## src/rtl/shift_seq_ctrl_if.sv

```systemverilog
// Parallel/serial handshake bundle for shift_seq_ctrl; slave = sequencer, master = producer/consumer side.
interface shift_seq_ctrl_if #(parameter int WIDTH = 4);
  logic             in_valid;
  logic             in_ready;
  logic [WIDTH-1:0] in_data;
  logic             sin;
  logic             sout;
  logic             shift_tick;
  logic             busy;
  logic             out_valid;
  logic             out_ready;
  logic [WIDTH-1:0] out_data;

  modport slave (
    input  in_valid, in_data, sin, out_ready,
    output in_ready, sout, shift_tick, busy, out_valid, out_data
  );

  modport master (
    output in_valid, in_data, sin, out_ready,
    input  in_ready, sout, shift_tick, busy, out_valid, out_data
  );
endinterface

```

## src/rtl/shift_seq_ctrl.sv

```systemverilog
// Full-duplex shift sequencer: word in, WIDTH bits out/in at one bit per CLK_DIV cycles, word out; held until out_ready.
// SHIFT_SEQ_LSB_FIRST_EN selects LSB-first transmit/receive (default MSB-first).
module shift_seq_ctrl #(
  parameter int WIDTH   = 4,
  parameter int CLK_DIV = 1
) (
  input  logic          clk,
  input  logic          rst,
  shift_seq_ctrl_if.slave bus
);
  localparam int BW = $clog2(WIDTH + 1);
  localparam int DW = (CLK_DIV > 1) ? $clog2(CLK_DIV) : 1;
  localparam logic [BW-1:0] BIT_LAST = BW'(WIDTH - 1);
  localparam logic [DW-1:0] DIV_LAST = DW'(CLK_DIV - 1);

  typedef enum logic [1:0] {IDLE, SHIFT, DONE} state_e;

  state_e           state_q, state_d;
  logic [WIDTH-1:0] tx_q, tx_d;
  logic [WIDTH-1:0] rx_q, rx_d;
  logic [WIDTH-1:0] out_data_q, out_data_d;
  logic             out_valid_q, out_valid_d;
  logic [BW-1:0]    bit_cnt_q, bit_cnt_d;
  logic [DW-1:0]    div_cnt_q, div_cnt_d;

  logic [WIDTH-1:0] tx_shift;
  logic [WIDTH-1:0] rx_next;
  logic             tx_bit;
  logic             tick;

`ifdef SHIFT_SEQ_LSB_FIRST_EN
  assign tx_bit   = tx_q[0];
  assign tx_shift = {1'b0, tx_q[WIDTH-1:1]};
  assign rx_next  = {bus.sin, rx_q[WIDTH-1:1]};
`else
  assign tx_bit   = tx_q[WIDTH-1];
  assign tx_shift = {tx_q[WIDTH-2:0], 1'b0};
  assign rx_next  = {rx_q[WIDTH-2:0], bus.sin};
`endif

  assign tick           = (state_q == SHIFT) && (div_cnt_q == DIV_LAST);
  assign bus.shift_tick = tick;
  // Gate with state so sout is quiet outside SHIFT regardless of tx_q contents.
  assign bus.sout       = (state_q == SHIFT) & tx_bit;
  assign bus.in_ready   = (state_q == IDLE);
  assign bus.busy       = (state_q != IDLE);
  assign bus.out_valid  = out_valid_q;
  assign bus.out_data   = out_data_q;

  always_comb begin
    state_d     = state_q;
    tx_d        = tx_q;
    rx_d        = rx_q;
    bit_cnt_d   = bit_cnt_q;
    div_cnt_d   = div_cnt_q;
    out_valid_d = out_valid_q;
    out_data_d  = out_data_q;
    case (state_q)
      IDLE: begin
        if (bus.in_valid) begin
          tx_d      = bus.in_data;
          rx_d      = '0;
          bit_cnt_d = '0;
          div_cnt_d = '0;
          state_d   = SHIFT;
        end
      end
      SHIFT: begin
        if (tick) begin
          tx_d      = tx_shift;
          rx_d      = rx_next;
          bit_cnt_d = bit_cnt_q + 1'b1;
          div_cnt_d = '0;
          if (bit_cnt_q == BIT_LAST) begin
            out_data_d  = rx_next;
            out_valid_d = 1'b1;
            state_d     = DONE;
          end
        end else begin
          div_cnt_d = div_cnt_q + 1'b1;
        end
      end
      DONE: begin
        if (bus.out_ready) begin
          out_valid_d = 1'b0;
          state_d     = IDLE;
        end
      end
      default: state_d = IDLE;
    endcase
  end

  always_ff @(posedge clk) begin
    if (!rst) begin
      state_q     <= IDLE;
      tx_q        <= '0;
      rx_q        <= '0;
      bit_cnt_q   <= '0;
      div_cnt_q   <= '0;
      out_valid_q <= 1'b0;
      out_data_q  <= '0;
    end else begin
      state_q     <= state_d;
      tx_q        <= tx_d;
      rx_q        <= rx_d;
      bit_cnt_q   <= bit_cnt_d;
      div_cnt_q   <= div_cnt_d;
      out_valid_q <= out_valid_d;
      out_data_q  <= out_data_d;
    end
  end
endmodule

```

## src/flat_wrapper.sv

```systemverilog
// flat-port wrapper written by rule: the top's interface ports become plain ports
module shift_seq_ctrl_flat 
#(
  parameter int WIDTH   = 4,
  parameter int CLK_DIV = 1
)
  (clk, rst, bus_in_valid, bus_in_data, bus_sin, bus_out_ready, bus_in_ready, bus_sout, bus_shift_tick, bus_busy, bus_out_valid, bus_out_data);
  shift_seq_ctrl_if #(.WIDTH(WIDTH)) bus_i ();
  input  logic clk;
  input  logic rst;
  input wire logic [$bits(bus_i.in_valid)-1:0] bus_in_valid;
  input wire logic [$bits(bus_i.in_data)-1:0] bus_in_data;
  input wire logic [$bits(bus_i.sin)-1:0] bus_sin;
  input wire logic [$bits(bus_i.out_ready)-1:0] bus_out_ready;
  output wire logic [$bits(bus_i.in_ready)-1:0] bus_in_ready;
  output wire logic [$bits(bus_i.sout)-1:0] bus_sout;
  output wire logic [$bits(bus_i.shift_tick)-1:0] bus_shift_tick;
  output wire logic [$bits(bus_i.busy)-1:0] bus_busy;
  output wire logic [$bits(bus_i.out_valid)-1:0] bus_out_valid;
  output wire logic [$bits(bus_i.out_data)-1:0] bus_out_data;
  assign bus_i.in_valid = bus_in_valid;
  assign bus_i.in_data = bus_in_data;
  assign bus_i.sin = bus_sin;
  assign bus_i.out_ready = bus_out_ready;
  assign bus_in_ready = bus_i.in_ready;
  assign bus_sout = bus_i.sout;
  assign bus_shift_tick = bus_i.shift_tick;
  assign bus_busy = bus_i.busy;
  assign bus_out_valid = bus_i.out_valid;
  assign bus_out_data = bus_i.out_data;
  shift_seq_ctrl #(.WIDTH(WIDTH), .CLK_DIV(CLK_DIV)) u_core (.clk(clk), .rst(rst), .bus(bus_i));
endmodule
```

## config.mk

```make
export PLATFORM = ihp-sg13g2
export DESIGN_NAME = shift_seq_ctrl_flat
export DESIGN_NICKNAME = d
export VERILOG_FILES = /design/src/rtl/shift_seq_ctrl_if.sv /design/src/rtl/shift_seq_ctrl.sv /design/src/flat_wrapper.sv
export SDC_FILE = /design/constraint.sdc
export NUM_CORES = 1
export LEC_CHECK = 0
export ABC_AREA = 1
export BUFFER_PORTS_ARGS = -buffer_cell sg13g2_buf_4
export CAP_MARGIN = 40
export CORE_AREA = 25 25 88 91
export CTS_CLUSTER_DIAMETER = 120
export DETAILED_ROUTE_END_ITERATION = 7
export DIE_AREA = 0 0 113 116
export GPL_TIMING_DRIVEN = 0
export PLACE_DENSITY = 0.7
export SYNTH_ARGS = -nofsm -noshare
export SYNTH_HDL_FRONTEND = slang
export SYNTH_SLANG_ARGS = --single-unit
```

## constraint.sdc

```tcl
create_clock -name clk -period 1.42 [get_ports clk]
set_clock_uncertainty 0.15 [all_clocks]
set_input_delay 0.284 -clock clk [delete_from_list [all_inputs] [get_ports clk]]
set_output_delay 0.284 -clock clk [all_outputs]
set_load 0.005 [all_outputs]
```

## ihp-sg13g2_excerpts/config.mk

```make
# Excerpt of ihp-sg13g2/config.mk
# The design's config.mk overrides what is set with ?=.
export DONT_USE_CELLS += \
sg13g2_lgcp_1 \
sg13g2_sighold \
sg13g2_slgcp_1 \
sg13g2_dfrbp_2
export IO_PLACER_V ?= Metal2
export IO_PLACER_H ?= Metal3
export CORE_MARGIN ?= 17.5
export PLACE_DENSITY ?= 0.65
export MIN_ROUTING_LAYER    ?= Metal2
export MAX_ROUTING_LAYER    ?= Metal5
```

## ihp-sg13g2_excerpts/tech.lef

```lef
# Excerpt of ihp-sg13g2/lef/sg13g2_tech.lef
LAYER Metal2
  TYPE ROUTING ;
  DIRECTION VERTICAL ;
  PITCH 0.48 ;
  WIDTH 0.20 ;
END Metal2
LAYER Metal3
  TYPE ROUTING ;
  DIRECTION HORIZONTAL ;
  PITCH 0.42 ;
  WIDTH 0.20 ;
END Metal3
LAYER Metal4
  TYPE ROUTING ;
  DIRECTION VERTICAL ;
  PITCH 0.48 ;
  WIDTH 0.20 ;
END Metal4
LAYER Metal5
  TYPE ROUTING ;
  DIRECTION HORIZONTAL ;
  PITCH 0.42 ;
  WIDTH 0.20 ;
END Metal5
# Excerpt of ihp-sg13g2/lef/sg13g2_stdcell.lef
SITE CoreSite
  CLASS CORE ;
  SIZE 0.48 BY 3.78 ;
END CoreSite
```

## ihp-sg13g2_excerpts/setRC.tcl

```tcl
# Excerpt of ihp-sg13g2/setRC.tcl
# kohm/um and pF/um, for estimates until the routed wires are extracted.
set_layer_rc -layer Metal2 -resistance 2.53519E-03 -capacitance 1.69121E-04
set_layer_rc -layer Metal3 -resistance 1.54329E-03 -capacitance 1.82832E-04
set_layer_rc -layer Metal4 -resistance 6.31424E-04 -capacitance 1.66454E-04
set_layer_rc -layer Metal5 -resistance 6.84051E-04 -capacitance 8.57431E-05
set_wire_rc -signal -resistance 2.07259E-03 -capacitance 1.73072E-04
set_wire_rc -clock -resistance 2.48603E-03 -capacitance 1.44812E-04
```

## ihp-sg13g2_excerpts/cells.lib

```liberty
/* Parts of the Liberty data used for synthesis and timing (excerpt, values as in the source). It
   holds, for a selection of cell families, the type with the most total area after synthesis (run
   1). It also covers part of the worst setup path after layout (run 1). Delay tables are given for
   some arcs of that path, cut to the rows and columns near its slews and loads. The other tables
   are samples, cut to their first index points. Other cells, attributes and tables are omitted. */
/* ihp-sg13g2/lib/sg13g2_stdcell_typ_1p20V_25C.lib */
library (sg13g2_stdcell_typ_1p20V_25C) {
  delay_model : table_lookup;
  capacitive_load_unit (1,pf);
  leakage_power_unit : "1pW";
  time_unit : "1ns";
  voltage_unit : "1V";
  input_threshold_pct_fall : 50;
  input_threshold_pct_rise : 50;
  nom_temperature : 25;
  nom_voltage : 1.2;
  output_threshold_pct_fall : 50;
  output_threshold_pct_rise : 50;
  slew_lower_threshold_pct_fall : 20;
  slew_lower_threshold_pct_rise : 20;
  slew_upper_threshold_pct_fall : 80;
  slew_upper_threshold_pct_rise : 80;
  operating_conditions (sg13g2_stdcell_typ_1p20V_25C) {
    process : 1;
    temperature : 25;
    voltage : 1.2;
  }
  lu_table_template (TIMING_DELAY_7x7ds1) {
    variable_1 : input_net_transition;
    variable_2 : total_output_net_capacitance;
  }
  power_lut_template (passive_POWER_7x1ds1) {
    variable_1 : input_transition_time;
  }
  cell (sg13g2_buf_2) {
    area : 9.072;
    pin (X) {
      direction : "output";
      function : "A";
      timing () {
        related_pin : "A";
        timing_sense : positive_unate;
        timing_type : combinational;
        cell_rise (TIMING_DELAY_7x7ds1) {
          index_1 ("0.0186, 0.0966");
          index_2 ("0.001, 0.0468");
          values ( \
            "0.0560683, 0.126202", \
            "0.0935084, 0.164723" \
          );
        }
      }
    }
    pin (A) {
      direction : "input";
      capacitance : 0.00261926;
      rise_capacitance : 0.002663;
      fall_capacitance : 0.00257552;
    }
  }
  cell (sg13g2_buf_4) {
    area : 14.5152;
    pin (X) {
      direction : "output";
      function : "A";
      timing () {
        related_pin : "A";
        timing_sense : positive_unate;
        timing_type : combinational;
        cell_rise (TIMING_DELAY_7x7ds1) {
          index_1 ("0.0186, 0.0966, 0.174");
          index_2 ("0.001, 0.0936, 0.156");
          values ( \
            "0.0708627, 0.146472, 0.190494", \
            "0.112562, 0.189354, 0.233147", \
            "0.142069, 0.221334, 0.264958" \
          );
        }
      }
    }
    pin (A) {
      direction : "input";
      capacitance : 0.00370215;
      rise_capacitance : 0.0038592;
      fall_capacitance : 0.00354511;
    }
  }
  cell (sg13g2_buf_8) {
    area : 23.5872;
    pin (X) {
      direction : "output";
      function : "A";
      timing () {
        related_pin : "A";
        timing_sense : positive_unate;
        timing_type : combinational;
        cell_rise (TIMING_DELAY_7x7ds1) {
          index_1 ("0.0186, 0.0966, 0.174");
          index_2 ("0.001, 0.1872, 0.312");
          values ( \
            "0.0558704, 0.128711, 0.172578", \
            "0.0936785, 0.167695, 0.211413", \
            "0.118276, 0.194256, 0.23788" \
          );
        }
      }
    }
    pin (A) {
      direction : "input";
      capacitance : 0.00856578;
      rise_capacitance : 0.00870885;
      fall_capacitance : 0.00842272;
    }
  }
  cell (sg13g2_dfrbpq_1) {
    area : 48.9888;
    cell_leakage_power : 510.516;
    pin (Q) {
      direction : "output";
      function : "IQ";
      timing () {
        related_pin : "CLK";
        timing_sense : non_unate;
        timing_type : rising_edge;
        cell_rise (TIMING_DELAY_7x7ds1) {
          index_1 ("0.0186, 0.0966");
          index_2 ("0.001, 0.0234, 0.039");
          values ( \
            "0.156312, 0.221556, 0.264872", \
            "0.193883, 0.259702, 0.303134" \
          );
        }
      }
    }
    pin (CLK) {
      direction : "input";
      capacitance : 0.00276968;
      rise_capacitance : 0.00296935;
      fall_capacitance : 0.00253673;
      internal_power () {
        rise_power (passive_POWER_7x1ds1) {
          index_1 ("0.0186, 0.0966, 0.174");
          values ( \
            "0.0110468, 0.0106605, 0.0106869" \
          );
        }
      }
    }
    pin (D) {
      direction : "input";
      capacitance : 0.00141962;
      rise_capacitance : 0.00140953;
      fall_capacitance : 0.00142972;
    }
    pin (RESET_B) {
      direction : "input";
      capacitance : 0.00508666;
      rise_capacitance : 0.00509659;
      fall_capacitance : 0.00507838;
    }
    ff (IQ,IQN) {
      clear : "RESET_B'";
      clocked_on : "CLK";
      next_state : "D";
    }
  }
  cell (sg13g2_inv_4) {
    area : 10.8864;
    pin (Y) {
      direction : "output";
      function : "!(A)";
      timing () {
        related_pin : "A";
        timing_sense : negative_unate;
        timing_type : combinational;
        cell_rise (TIMING_DELAY_7x7ds1) {
          index_1 ("0.0966, 0.174");
          index_2 ("0.001, 0.0936, 0.156");
          values ( \
            "0.031066, 0.126824, 0.17191", \
            "0.0379709, 0.16034, 0.210845" \
          );
        }
      }
    }
    pin (A) {
      direction : "input";
      capacitance : 0.0112211;
      rise_capacitance : 0.0114223;
      fall_capacitance : 0.0110198;
    }
  }
  cell (sg13g2_nand2_1) {
    area : 7.2576;
    cell_leakage_power : 81.2456;
    pin (Y) {
      direction : "output";
      function : "!(A*B)";
    }
    pin (A) {
      direction : "input";
      capacitance : 0.00288593;
      rise_capacitance : 0.00292764;
      fall_capacitance : 0.00284422;
    }
    pin (B) {
      direction : "input";
      capacitance : 0.00297812;
      rise_capacitance : 0.00309603;
      fall_capacitance : 0.0028602;
    }
  }
  cell (sg13g2_nand2_2) {
    area : 10.8864;
    pin (Y) {
      direction : "output";
      function : "!(A*B)";
      timing () {
        related_pin : "B";
        timing_sense : negative_unate;
        timing_type : combinational;
        cell_fall (TIMING_DELAY_7x7ds1) {
          index_1 ("0.0186, 0.0966, 0.174");
          index_2 ("0.001, 0.0468");
          values ( \
            "0.0335398, 0.133185", \
            "0.0573555, 0.170153", \
            "0.0707263, 0.201703" \
          );
        }
      }
    }
    pin (A) {
      direction : "input";
      capacitance : 0.00559162;
      rise_capacitance : 0.00568422;
      fall_capacitance : 0.00549903;
    }
    pin (B) {
      direction : "input";
      capacitance : 0.00571313;
      rise_capacitance : 0.00595231;
      fall_capacitance : 0.00547395;
    }
  }
  cell (sg13g2_nor2b_1) {
    area : 9.072;
    cell_leakage_power : 130.258;
    pin (Y) {
      direction : "output";
      function : "!(A+!B_N)";
    }
    pin (A) {
      direction : "input";
      capacitance : 0.00292348;
      rise_capacitance : 0.00299738;
      fall_capacitance : 0.00284958;
    }
    pin (B_N) {
      direction : "input";
      capacitance : 0.00226593;
      rise_capacitance : 0.00229613;
      fall_capacitance : 0.00223574;
    }
  }
}
```

Use of the excerpt's cells after synthesis (run 1)
Cells by type: dfrbpq_1 (count 17, total area 832.8 sq um); nand2_1 (count 19, total area 137.9 sq um); nor2b_1 (count 11, total area 99.8 sq um); buf_8 (count 1, total area 23.6 sq um); inv_4 (count 2, total area 21.8 sq um); nand2_2 (count 2, total area 21.8 sq um); buf_4 (count 1, total area 14.5 sq um); types not in the excerpt (13) (count 50, total area 413.7 sq um); total (count 103, total area 1565.8 sq um).

Slew, load and delay along the final worst setup path (run 1)
Loads are pin plus wire capacitance. Wire resistance can move a delay away from a plain table lookup.

Path type: register -> output. Launch clock arrival: 0.1854 ns.

Arcs: dfrbpq_1 (arc CLK to Q, edges rise to rise, input wire delay 0.0000 ns, slew at the input 0.0521 ns, fanout 4, load capacitance 0.0203 pF, arc delay 0.2288 ns, output arrival 0.4142 ns); nand2_2 (arc B to Y, edges rise to fall, input wire delay 0.0002 ns, slew at the input 0.0899 ns, fanout 6, load capacitance 0.0323 pF, arc delay 0.1314 ns, output arrival 0.5459 ns); inv_4 (arc A to Y, edges fall to rise, input wire delay 0.0004 ns, slew at the input 0.1100 ns, fanout 2, load capacitance 0.0158 pF, arc delay 0.0482 ns, output arrival 0.5945 ns); buf_8 (arc A to X, edges rise to rise, input wire delay 0.0001 ns, slew at the input 0.0379 ns, fanout 3, load capacitance 0.0120 pF, arc delay 0.0696 ns, output arrival 0.6642 ns); buf_2 (arc A to X, edges rise to rise, input wire delay 0.0001 ns, slew at the input 0.0204 ns, fanout 8, load capacitance 0.0388 pF, arc delay 0.1144 ns, output arrival 0.7787 ns); buf_4 (arc A to X, edges rise to rise, input wire delay 0.0007 ns, slew at the input 0.0877 ns, fanout 1, load capacitance 0.0079 pF, arc delay 0.1135 ns, output arrival 0.8928 ns).

Arrival time: 0.8930 ns. Data required time: 0.9860 ns. Slack: 0.0930 ns.

==> results of run 1 <==
[timing repair]
| item | CTS | global route |
|---|---|---|
| resized for setup | 1 | 1 |
| cloned | 0 | 0 |
| setup endpoints to repair | 1 | 1 |
| setup buffers | 0 | 4 |
| hold buffers | 0 | 0 |
[cell usage after synthesis (all sizes together)]
cell	count	area share (%)
nand2	21	10
nor3	4	2.8
a21oi	9	5.2
nor2	11	5.1
dfrbpq	17	53
nand2b	4	2.3
nand3	4	2.3
nor2b	12	7.2
o21ai	5	2.9
buf	3	2.9
tiehi	1	0.46
inv	11	4.6
nand3b	1	0.81
[through the flow]
stage	area [sq um]	worst slack, ns	hold WS (ns)	total power [W]	std cells
2_1_floorplan	1680	0.526	0.123	0.000733	119
3_3_place_gp	1910	0.369	0.135	0.000765	135
3_5_place_dp	1930	0.174	0.147	0.000768	137
4_1_cts	1990	0.0332	0.0927	0.000949	145
5_1_grt	2020	0.0110	0.0839	0.000988	149
6_report	2020	0.0930	0.0981	0.000946	149
[metal layers]
metal   share of wire [%]  wire length (microns)
Metal2                 64                   1690
Metal3                 34                    890
Metal4               0.69                     18
Metal5               0.88                     23
[state kept, by name (all words and copies together), names as in the netlist]
signal	flops
u_core.state_q	2
u_core.tx_q	4
u_core.bus.out_data	4
u_core.bus.out_valid	1
u_core.rx_q	3
u_core.bit_cnt_q	3
[kinds of logic (layout without fill, tap and decap cells)]
logic type | after synthesis | count (layout)
AO/OA/AOI/OAI | 14 | 14
buffers and inverters | 14 | 44
flip-flops | 17 | 17
other | 1 | 17
AND/OR/NAND/NOR | 57 | 57
[worst paths after layout]
path                                                startpoint                                  end  slack, ns
worst max-delay path            u_core.state_q[0]$_SDFFE_PN0P_                       bus_shift_tick       0.09
worst min-delay path                                       rst  u_core.bus.out_data[0]$_SDFFE_PN0P_        0.1
worst max register to register  u_core.state_q[0]$_SDFFE_PN0P_          u_core.tx_q[3]$_SDFFE_PN0P_       0.37
worst min register to register     u_core.tx_q[0]$_SDFFE_PN0P_          u_core.tx_q[0]$_SDFFE_PN0P_       0.16
[power groups by stage]
| stage | Clock [W] | Sequential (W) | Combinational (W) |
|---|---|---|---|
| after floorplan | 0 | 0.000680 | 0.0000527 |
| after global placement | 0 | 0.000681 | 0.0000835 |
| after detailed placement | 0 | 0.000682 | 0.0000858 |
| after CTS | 0.000192 | 0.000671 | 0.0000865 |
| after global routing | 0.000216 | 0.000671 | 0.000100 |
| final | 0.000184 | 0.000672 | 0.0000898 |
[tightest hold or removal path: stages]
cell     delay [ns]
buf_4          0.06
nand2_1        0.04
nor2b_1        0.03
[layout make-up]
type / instances / area, sq um / area share [%]
plain buffers: 3 / 45.4 / 2.24
clock buffers: 5 / 45.4 / 2.24
clock inverters: 3 / 16.3 / 0.807
inverters: 11 / 72.6 / 3.59
multi-input cells: 71 / 608 / 30.0
flip-flops and latches: 17 / 835 / 41.3
tie cells: 17 / 123 / 6.10
repair buffers: 22 / 278 / 13.7
==> impl_metrics.env, run 1 <==
export IMPL_status="finished clean"
export IMPL_yosysSeqAreaShare_pct=53.2
export IMPL_peakVddDrop_mv=2.85
export IMPL_power_density_nw_per_um2=467
export IMPL_period_needed_ns=1.33
export IMPL_hpwl_mm=2.06
export IMPL_hp_class="input port to register"
export IMPL_p_comb_share_pct=9.5
export IMPL_syn_area_sq_um=1570
export IMPL_core_sq_um=4010
export IMPL_crit_required_ns=0.99
export IMPL_antenna_found_initial=0
export IMPL_vias=700
export IMPL_die_x_microns=113
export IMPL_report_final_slew_viol_count=0
export IMPL_whs_path_depth=3
export IMPL_first_pass_iters=4
export IMPL_p_int_w=0.000788
export IMPL_die_height_microns=116
export IMPL_pwr_share_seq_pct=71.1
export IMPL_synth_mux_area_share_pct=0
export IMPL_root_buffer="buf_2"
export IMPL_postSynthCellCount=103
export IMPL_cp_start_kind="register"
export IMPL_portBuffers=16
export IMPL_clk_pin_slew_worst_paths_ns=0.05
export IMPL_routedWlPerCell_microns=17.6
export IMPL_rows=17
export IMPL_path_class="register to output pin"
export IMPL_net_switching_power_w=0.000158
export IMPL_worst_slew_pin_slew_ns=0.202
export IMPL_clock_path_buffers=2
export IMPL_grt_use_metal4_pct=0
export IMPL_cp_num_buf_inv=4
export IMPL_cts_buffers=5
export IMPL_tritoncts="built"
export IMPL_gp_congestion=0.473
export IMPL_cp_arrival_ns=0.89
export IMPL_area_delta_synth_final_pct=29.2
export IMPL_slowest_stage="dfrbpq_1"
export IMPL_initial_core_util_pct=39.0
export IMPL_p_clk_share_pct=19.4
export IMPL_io_pins=18
export IMPL_tns_ns=0
export IMPL_fin_crit_sh_pct=93.4
export IMPL_path_depth=5
export IMPL_vias_per_cell=4.70
export IMPL_taps=0
export IMPL_cp_top_family="buffers and inverters"
export IMPL_ys_seq_elements=17
export IMPL_slew_headroom_pct=91.9
export IMPL_gr_total_overflow=0
export IMPL_grt_max_degree=9
export IMPL_post_route_util_pct=50.5
export IMPL_worstRegToRegCells=7
export IMPL_postRouteWirelength_mm=2.63
export IMPL_grt_use_total_pct=3.05
export IMPL_synth_area_per_cell_sq_um=15.2
export IMPL_synth_comb_area_leader="simple AND/OR/NAND/NOR gates"
export IMPL_rsz0062_at_grt="false"
export IMPL_fin_nets=157
export IMPL_yosys_warnings=1
export IMPL_drv_fanout=0
export IMPL_layout_common_cells="nand2_1 (19), buf_4 (17), tiehi (17)"
export IMPL_synth_simple_area_share_pct=30.7
export IMPL_cts_sinks=17
export IMPL_drive_above_1_share_pct=21.5
export IMPL_end_kind="output pin"
export IMPL_synth_compound_area_share_pct=8.11
export IMPL_switching_share_pct=16.7
export IMPL_htreeDepth=2
export IMPL_maxCapViolations=0
export IMPL_clock_latency_ns=0.19
export IMPL_power_leakage_nw=133
export IMPL_grt_pass1_vias=732
export IMPL_hold_viol=0
export IMPL_grt_busiest_layer="Metal2"
export IMPL_mostFrequentLayoutCell="nand2_1"
export IMPL_grt_use_metal3_pct=3.84
export IMPL_synthXorXnorAreaFrac_pct=0
export IMPL_use_metal2_pct=8.90
export IMPL_initialDrtViolationCount=25
export IMPL_ys_types=20
export IMPL_ant_nets=0
export IMPL_grt_pass1_wl_mm=4.33
export IMPL_fillers=242
export IMPL_setup_violations=0
export IMPL_drcViolationCount=0
export IMPL_diodes=0
export IMPL_die_area_sq_um=13100
export IMPL_crit_path_max_incr_delay_ns=0.23
export IMPL_path_cells="nand2_2 > inv_4 > buf_8 > buf_2 > buf_4"
export IMPL_path_max_fanout=8
export IMPL_fmax_ghz=0.754
Note: power is estimated with default switching activity, not from simulation.
==> run 2, diff against run 1 <==
==> constraint.sdc (replaced) <==
create_clock -name clk -period 1.7 [get_ports clk]
set_clock_uncertainty 0.15 [all_clocks]
set_input_delay 0.34 -clock clk [delete_from_list [all_inputs] [get_ports clk]]
set_output_delay 0.34 -clock clk [all_outputs]
set_load 0.005 [all_outputs]
==> run 2 against run 1 <==
Net effect:
- combinational power decreased by 20%
- utilization fell by 0.81 points
- global-route usage unchanged
- critical endpoint unchanged
- largest cell class unchanged
==> impl_metrics.env, run 2 (synthesis results as in run 1) <==
export IMPL_worstHoldStart="rst"
export IMPL_p_comb_share_pct=9.1
export IMPL_routedWlPerCell_microns=18.0
export IMPL_period_needed_ns=1.50
export IMPL_drv_fanout=0
export IMPL_taps=0
export IMPL_first_pass_iters=3
export IMPL_hold_viol=0
export IMPL_io_pins=18
export IMPL_grt_use_total_pct=3.05
export IMPL_tns_ns=0
export IMPL_vias=692
export IMPL_die_area_sq_um=13100
export IMPL_crit_path_max_incr_delay_ns=0.24
export IMPL_net_switching_power_w=0.000132
export IMPL_rows=17
export IMPL_cts_sinks=17
export IMPL_portBuffers=16
export IMPL_drive_above_1_share_pct=20.7
export IMPL_clock_latency_ns=0.19
export IMPL_cts_buffers=5
export IMPL_htreeDepth=2
export IMPL_initialDrtViolationCount=22
export IMPL_slowest_stage="dfrbpq_1"
export IMPL_wl_metal2_mm=1.69
export IMPL_hpwl_mm=2.06
export IMPL_min_to="u_core.bus.out_data[0]$_SDFFE_PN0P_"
export IMPL_pwr_share_seq_pct=71.3
export IMPL_area_delta_synth_final_pct=27.1
export IMPL_mostFrequentLayoutCell="nand2_1"
export IMPL_path_max_fanout=8
export IMPL_drcViolationCount=0
export IMPL_report_final_slew_viol_count=0
export IMPL_worst_slew_pin_slew_ns=0.203
export IMPL_antenna_found_initial=0
export IMPL_initial_core_util_pct=39.0
export IMPL_die_x_microns=113
export IMPL_p_clk_share_pct=19.6
export IMPL_whs_path_depth=3
export IMPL_finalPower_w=0.000787
export IMPL_top_layer_used="Metal3"
export IMPL_cts_resized=0
export IMPL_end_kind="output pin"
export IMPL_maxCapViolations=0
export IMPL_path_class="register to output pin"
export IMPL_crit_required_ns=1.21
export IMPL_root_buffer="buf_2"
export IMPL_vias_per_cell=4.77
export IMPL_setup_violations=0
export IMPL_ant_nets=0
export IMPL_clock_path_buffers=2
export IMPL_hp_class="input port to register"
export IMPL_peakVddDrop_mv=2.33
export IMPL_slew_headroom_pct=91.9
export IMPL_r2r_start="u_core.state_q[1]$_SDFFE_PN0P_"
export IMPL_fin_nets=153
export IMPL_worstRegToRegCells=8
export IMPL_p_int_w=0.000655
export IMPL_fin_crit_sh_pct=88.5
export IMPL_power_leakage_nw=136
export IMPL_core_sq_um=4010
export IMPL_status="finished clean"
export IMPL_rsz0062_at_grt="false"
export IMPL_post_route_util_pct=49.6
export IMPL_clk_pin_slew_worst_paths_ns=0.05
export IMPL_path_cells="inv_4 > nand2_2 > inv_4 > buf_8 > buf_1 > buf_4"
export IMPL_gp_congestion=0.473
export IMPL_cp_arrival_ns=1.01
export IMPL_gr_total_overflow=0
export IMPL_power_density_nw_per_um2=396
export IMPL_r2r_slack_ns=0.55
export IMPL_fmax_ghz=0.665
export IMPL_postCtsSetupRepairBufs=0
export IMPL_layout_common_cells="nand2_1 (19), buf_4 (17), dfrbpq_1 (17), tiehi (17)"
export IMPL_hold_buffers=0
export IMPL_grt_max_degree=9
export IMPL_metal3_length_microns=922
export IMPL_diodes=0
export IMPL_worst_r2r_endpoint="u_core.tx_q[3]$_SDFFE_PN0P_"
export IMPL_grt_pass1_wl_mm=4.33
export IMPL_grt_pass1_vias=732
export IMPL_tritoncts="built"
export IMPL_cpMostUsedCell="inv_4"
export IMPL_postRouteWirelength_mm=2.61
export IMPL_cp_start_kind="register"
export IMPL_die_height_microns=116
export IMPL_metal4_length_microns=0
export IMPL_switching_share_pct=16.7
==> run 2: cell types whose count changed in the layout (fill, tap and decap cells not counted) <==
| cell | previous run | this run |
|---|---|---|
| dfrbpq_2 | 1 | 0 |
| buf_2 | 6 | 5 |
| dfrbpq_1 | 16 | 17 |
| buf_1 | 6 | 3 |
==> run 2: per-layer routing <==
| metal | up-vias | global-route usage, % |
|---|---|---|
| Metal5 | - | 0 |
| Metal3 | 0 | 3.84 |
| Metal1 | 399 | - |
| Metal2 | 293 | 8.90 |
| Metal4 | 0 | 0 |
==> run 2: final cells by class <==
| class | instances | area, sq um |
|---|---|---|
| buffer | 3 | 45.4 |
| clock buffer | 5 | 45.4 |
| clock inverter | 3 | 16.3 |
| fill | 239 | 2020 |
| inverter | 11 | 72.6 |
| multi-input combinational | 71 | 608 |
| sequential | 17 | 833 |
| tie | 17 | 123 |
| timing repair buffer | 18 | 247 |
==> run 2: worst max-delay path by stage <==
stage                                   startpoint                               end  slack (ns)  cells past startpoint
floorplan                             bus_in_valid  u_core.bit_cnt_q[1]$_SDFFE_PN0P_        0.75                      5
global placement                      bus_in_valid  u_core.bit_cnt_q[1]$_SDFFE_PN0P_        0.59                      6
detailed placement  u_core.state_q[1]$_SDFFE_PN0P_                    bus_shift_tick        0.40                      6
CTS                 u_core.state_q[1]$_SDFFE_PN0P_                    bus_shift_tick        0.18                      6
global route        u_core.state_q[1]$_SDFFE_PN0P_                    bus_shift_tick        0.09                      6
finish              u_core.state_q[1]$_SDFFE_PN0P_                    bus_shift_tick        0.20                      6
==> run 2: critical path, delay by kind of cell, from the launching register on <==
kind / cells / cell delay (ns)
buffers and inverters: 5 / 0.46
DFF: 1 / 0.24
and+or+nand+nor: 1 / 0.12
==> run 2: power by group through the flow <==
| stage | combinational (W) | sequential [W] | clock (W) |
|---|---|---|---|
| final | 0.0000716 | 0.000561 | 0.000154 |
| after CTS | 0.0000718 | 0.000561 | 0.000160 |
| after floorplan | 0.0000440 | 0.000568 | 0 |
| after detailed placement | 0.0000717 | 0.000570 | 0 |
| after global placement | 0.0000697 | 0.000569 | 0 |
| after global routing | 0.0000801 | 0.000561 | 0.000181 |
==> run 2: metrics by stage <==
step | cells | cell area [sq um] | setup slack (ns) | hold slack [ns]
floorplan | 119 | 1680 | 0.750 | 0.123
global placement | 135 | 1910 | 0.593 | 0.135
detailed placement | 137 | 1930 | 0.398 | 0.147
CTS | 145 | 1990 | 0.181 | 0.149
global route | 145 | 1990 | 0.0926 | 0.140
finish | 145 | 1990 | 0.196 | 0.154
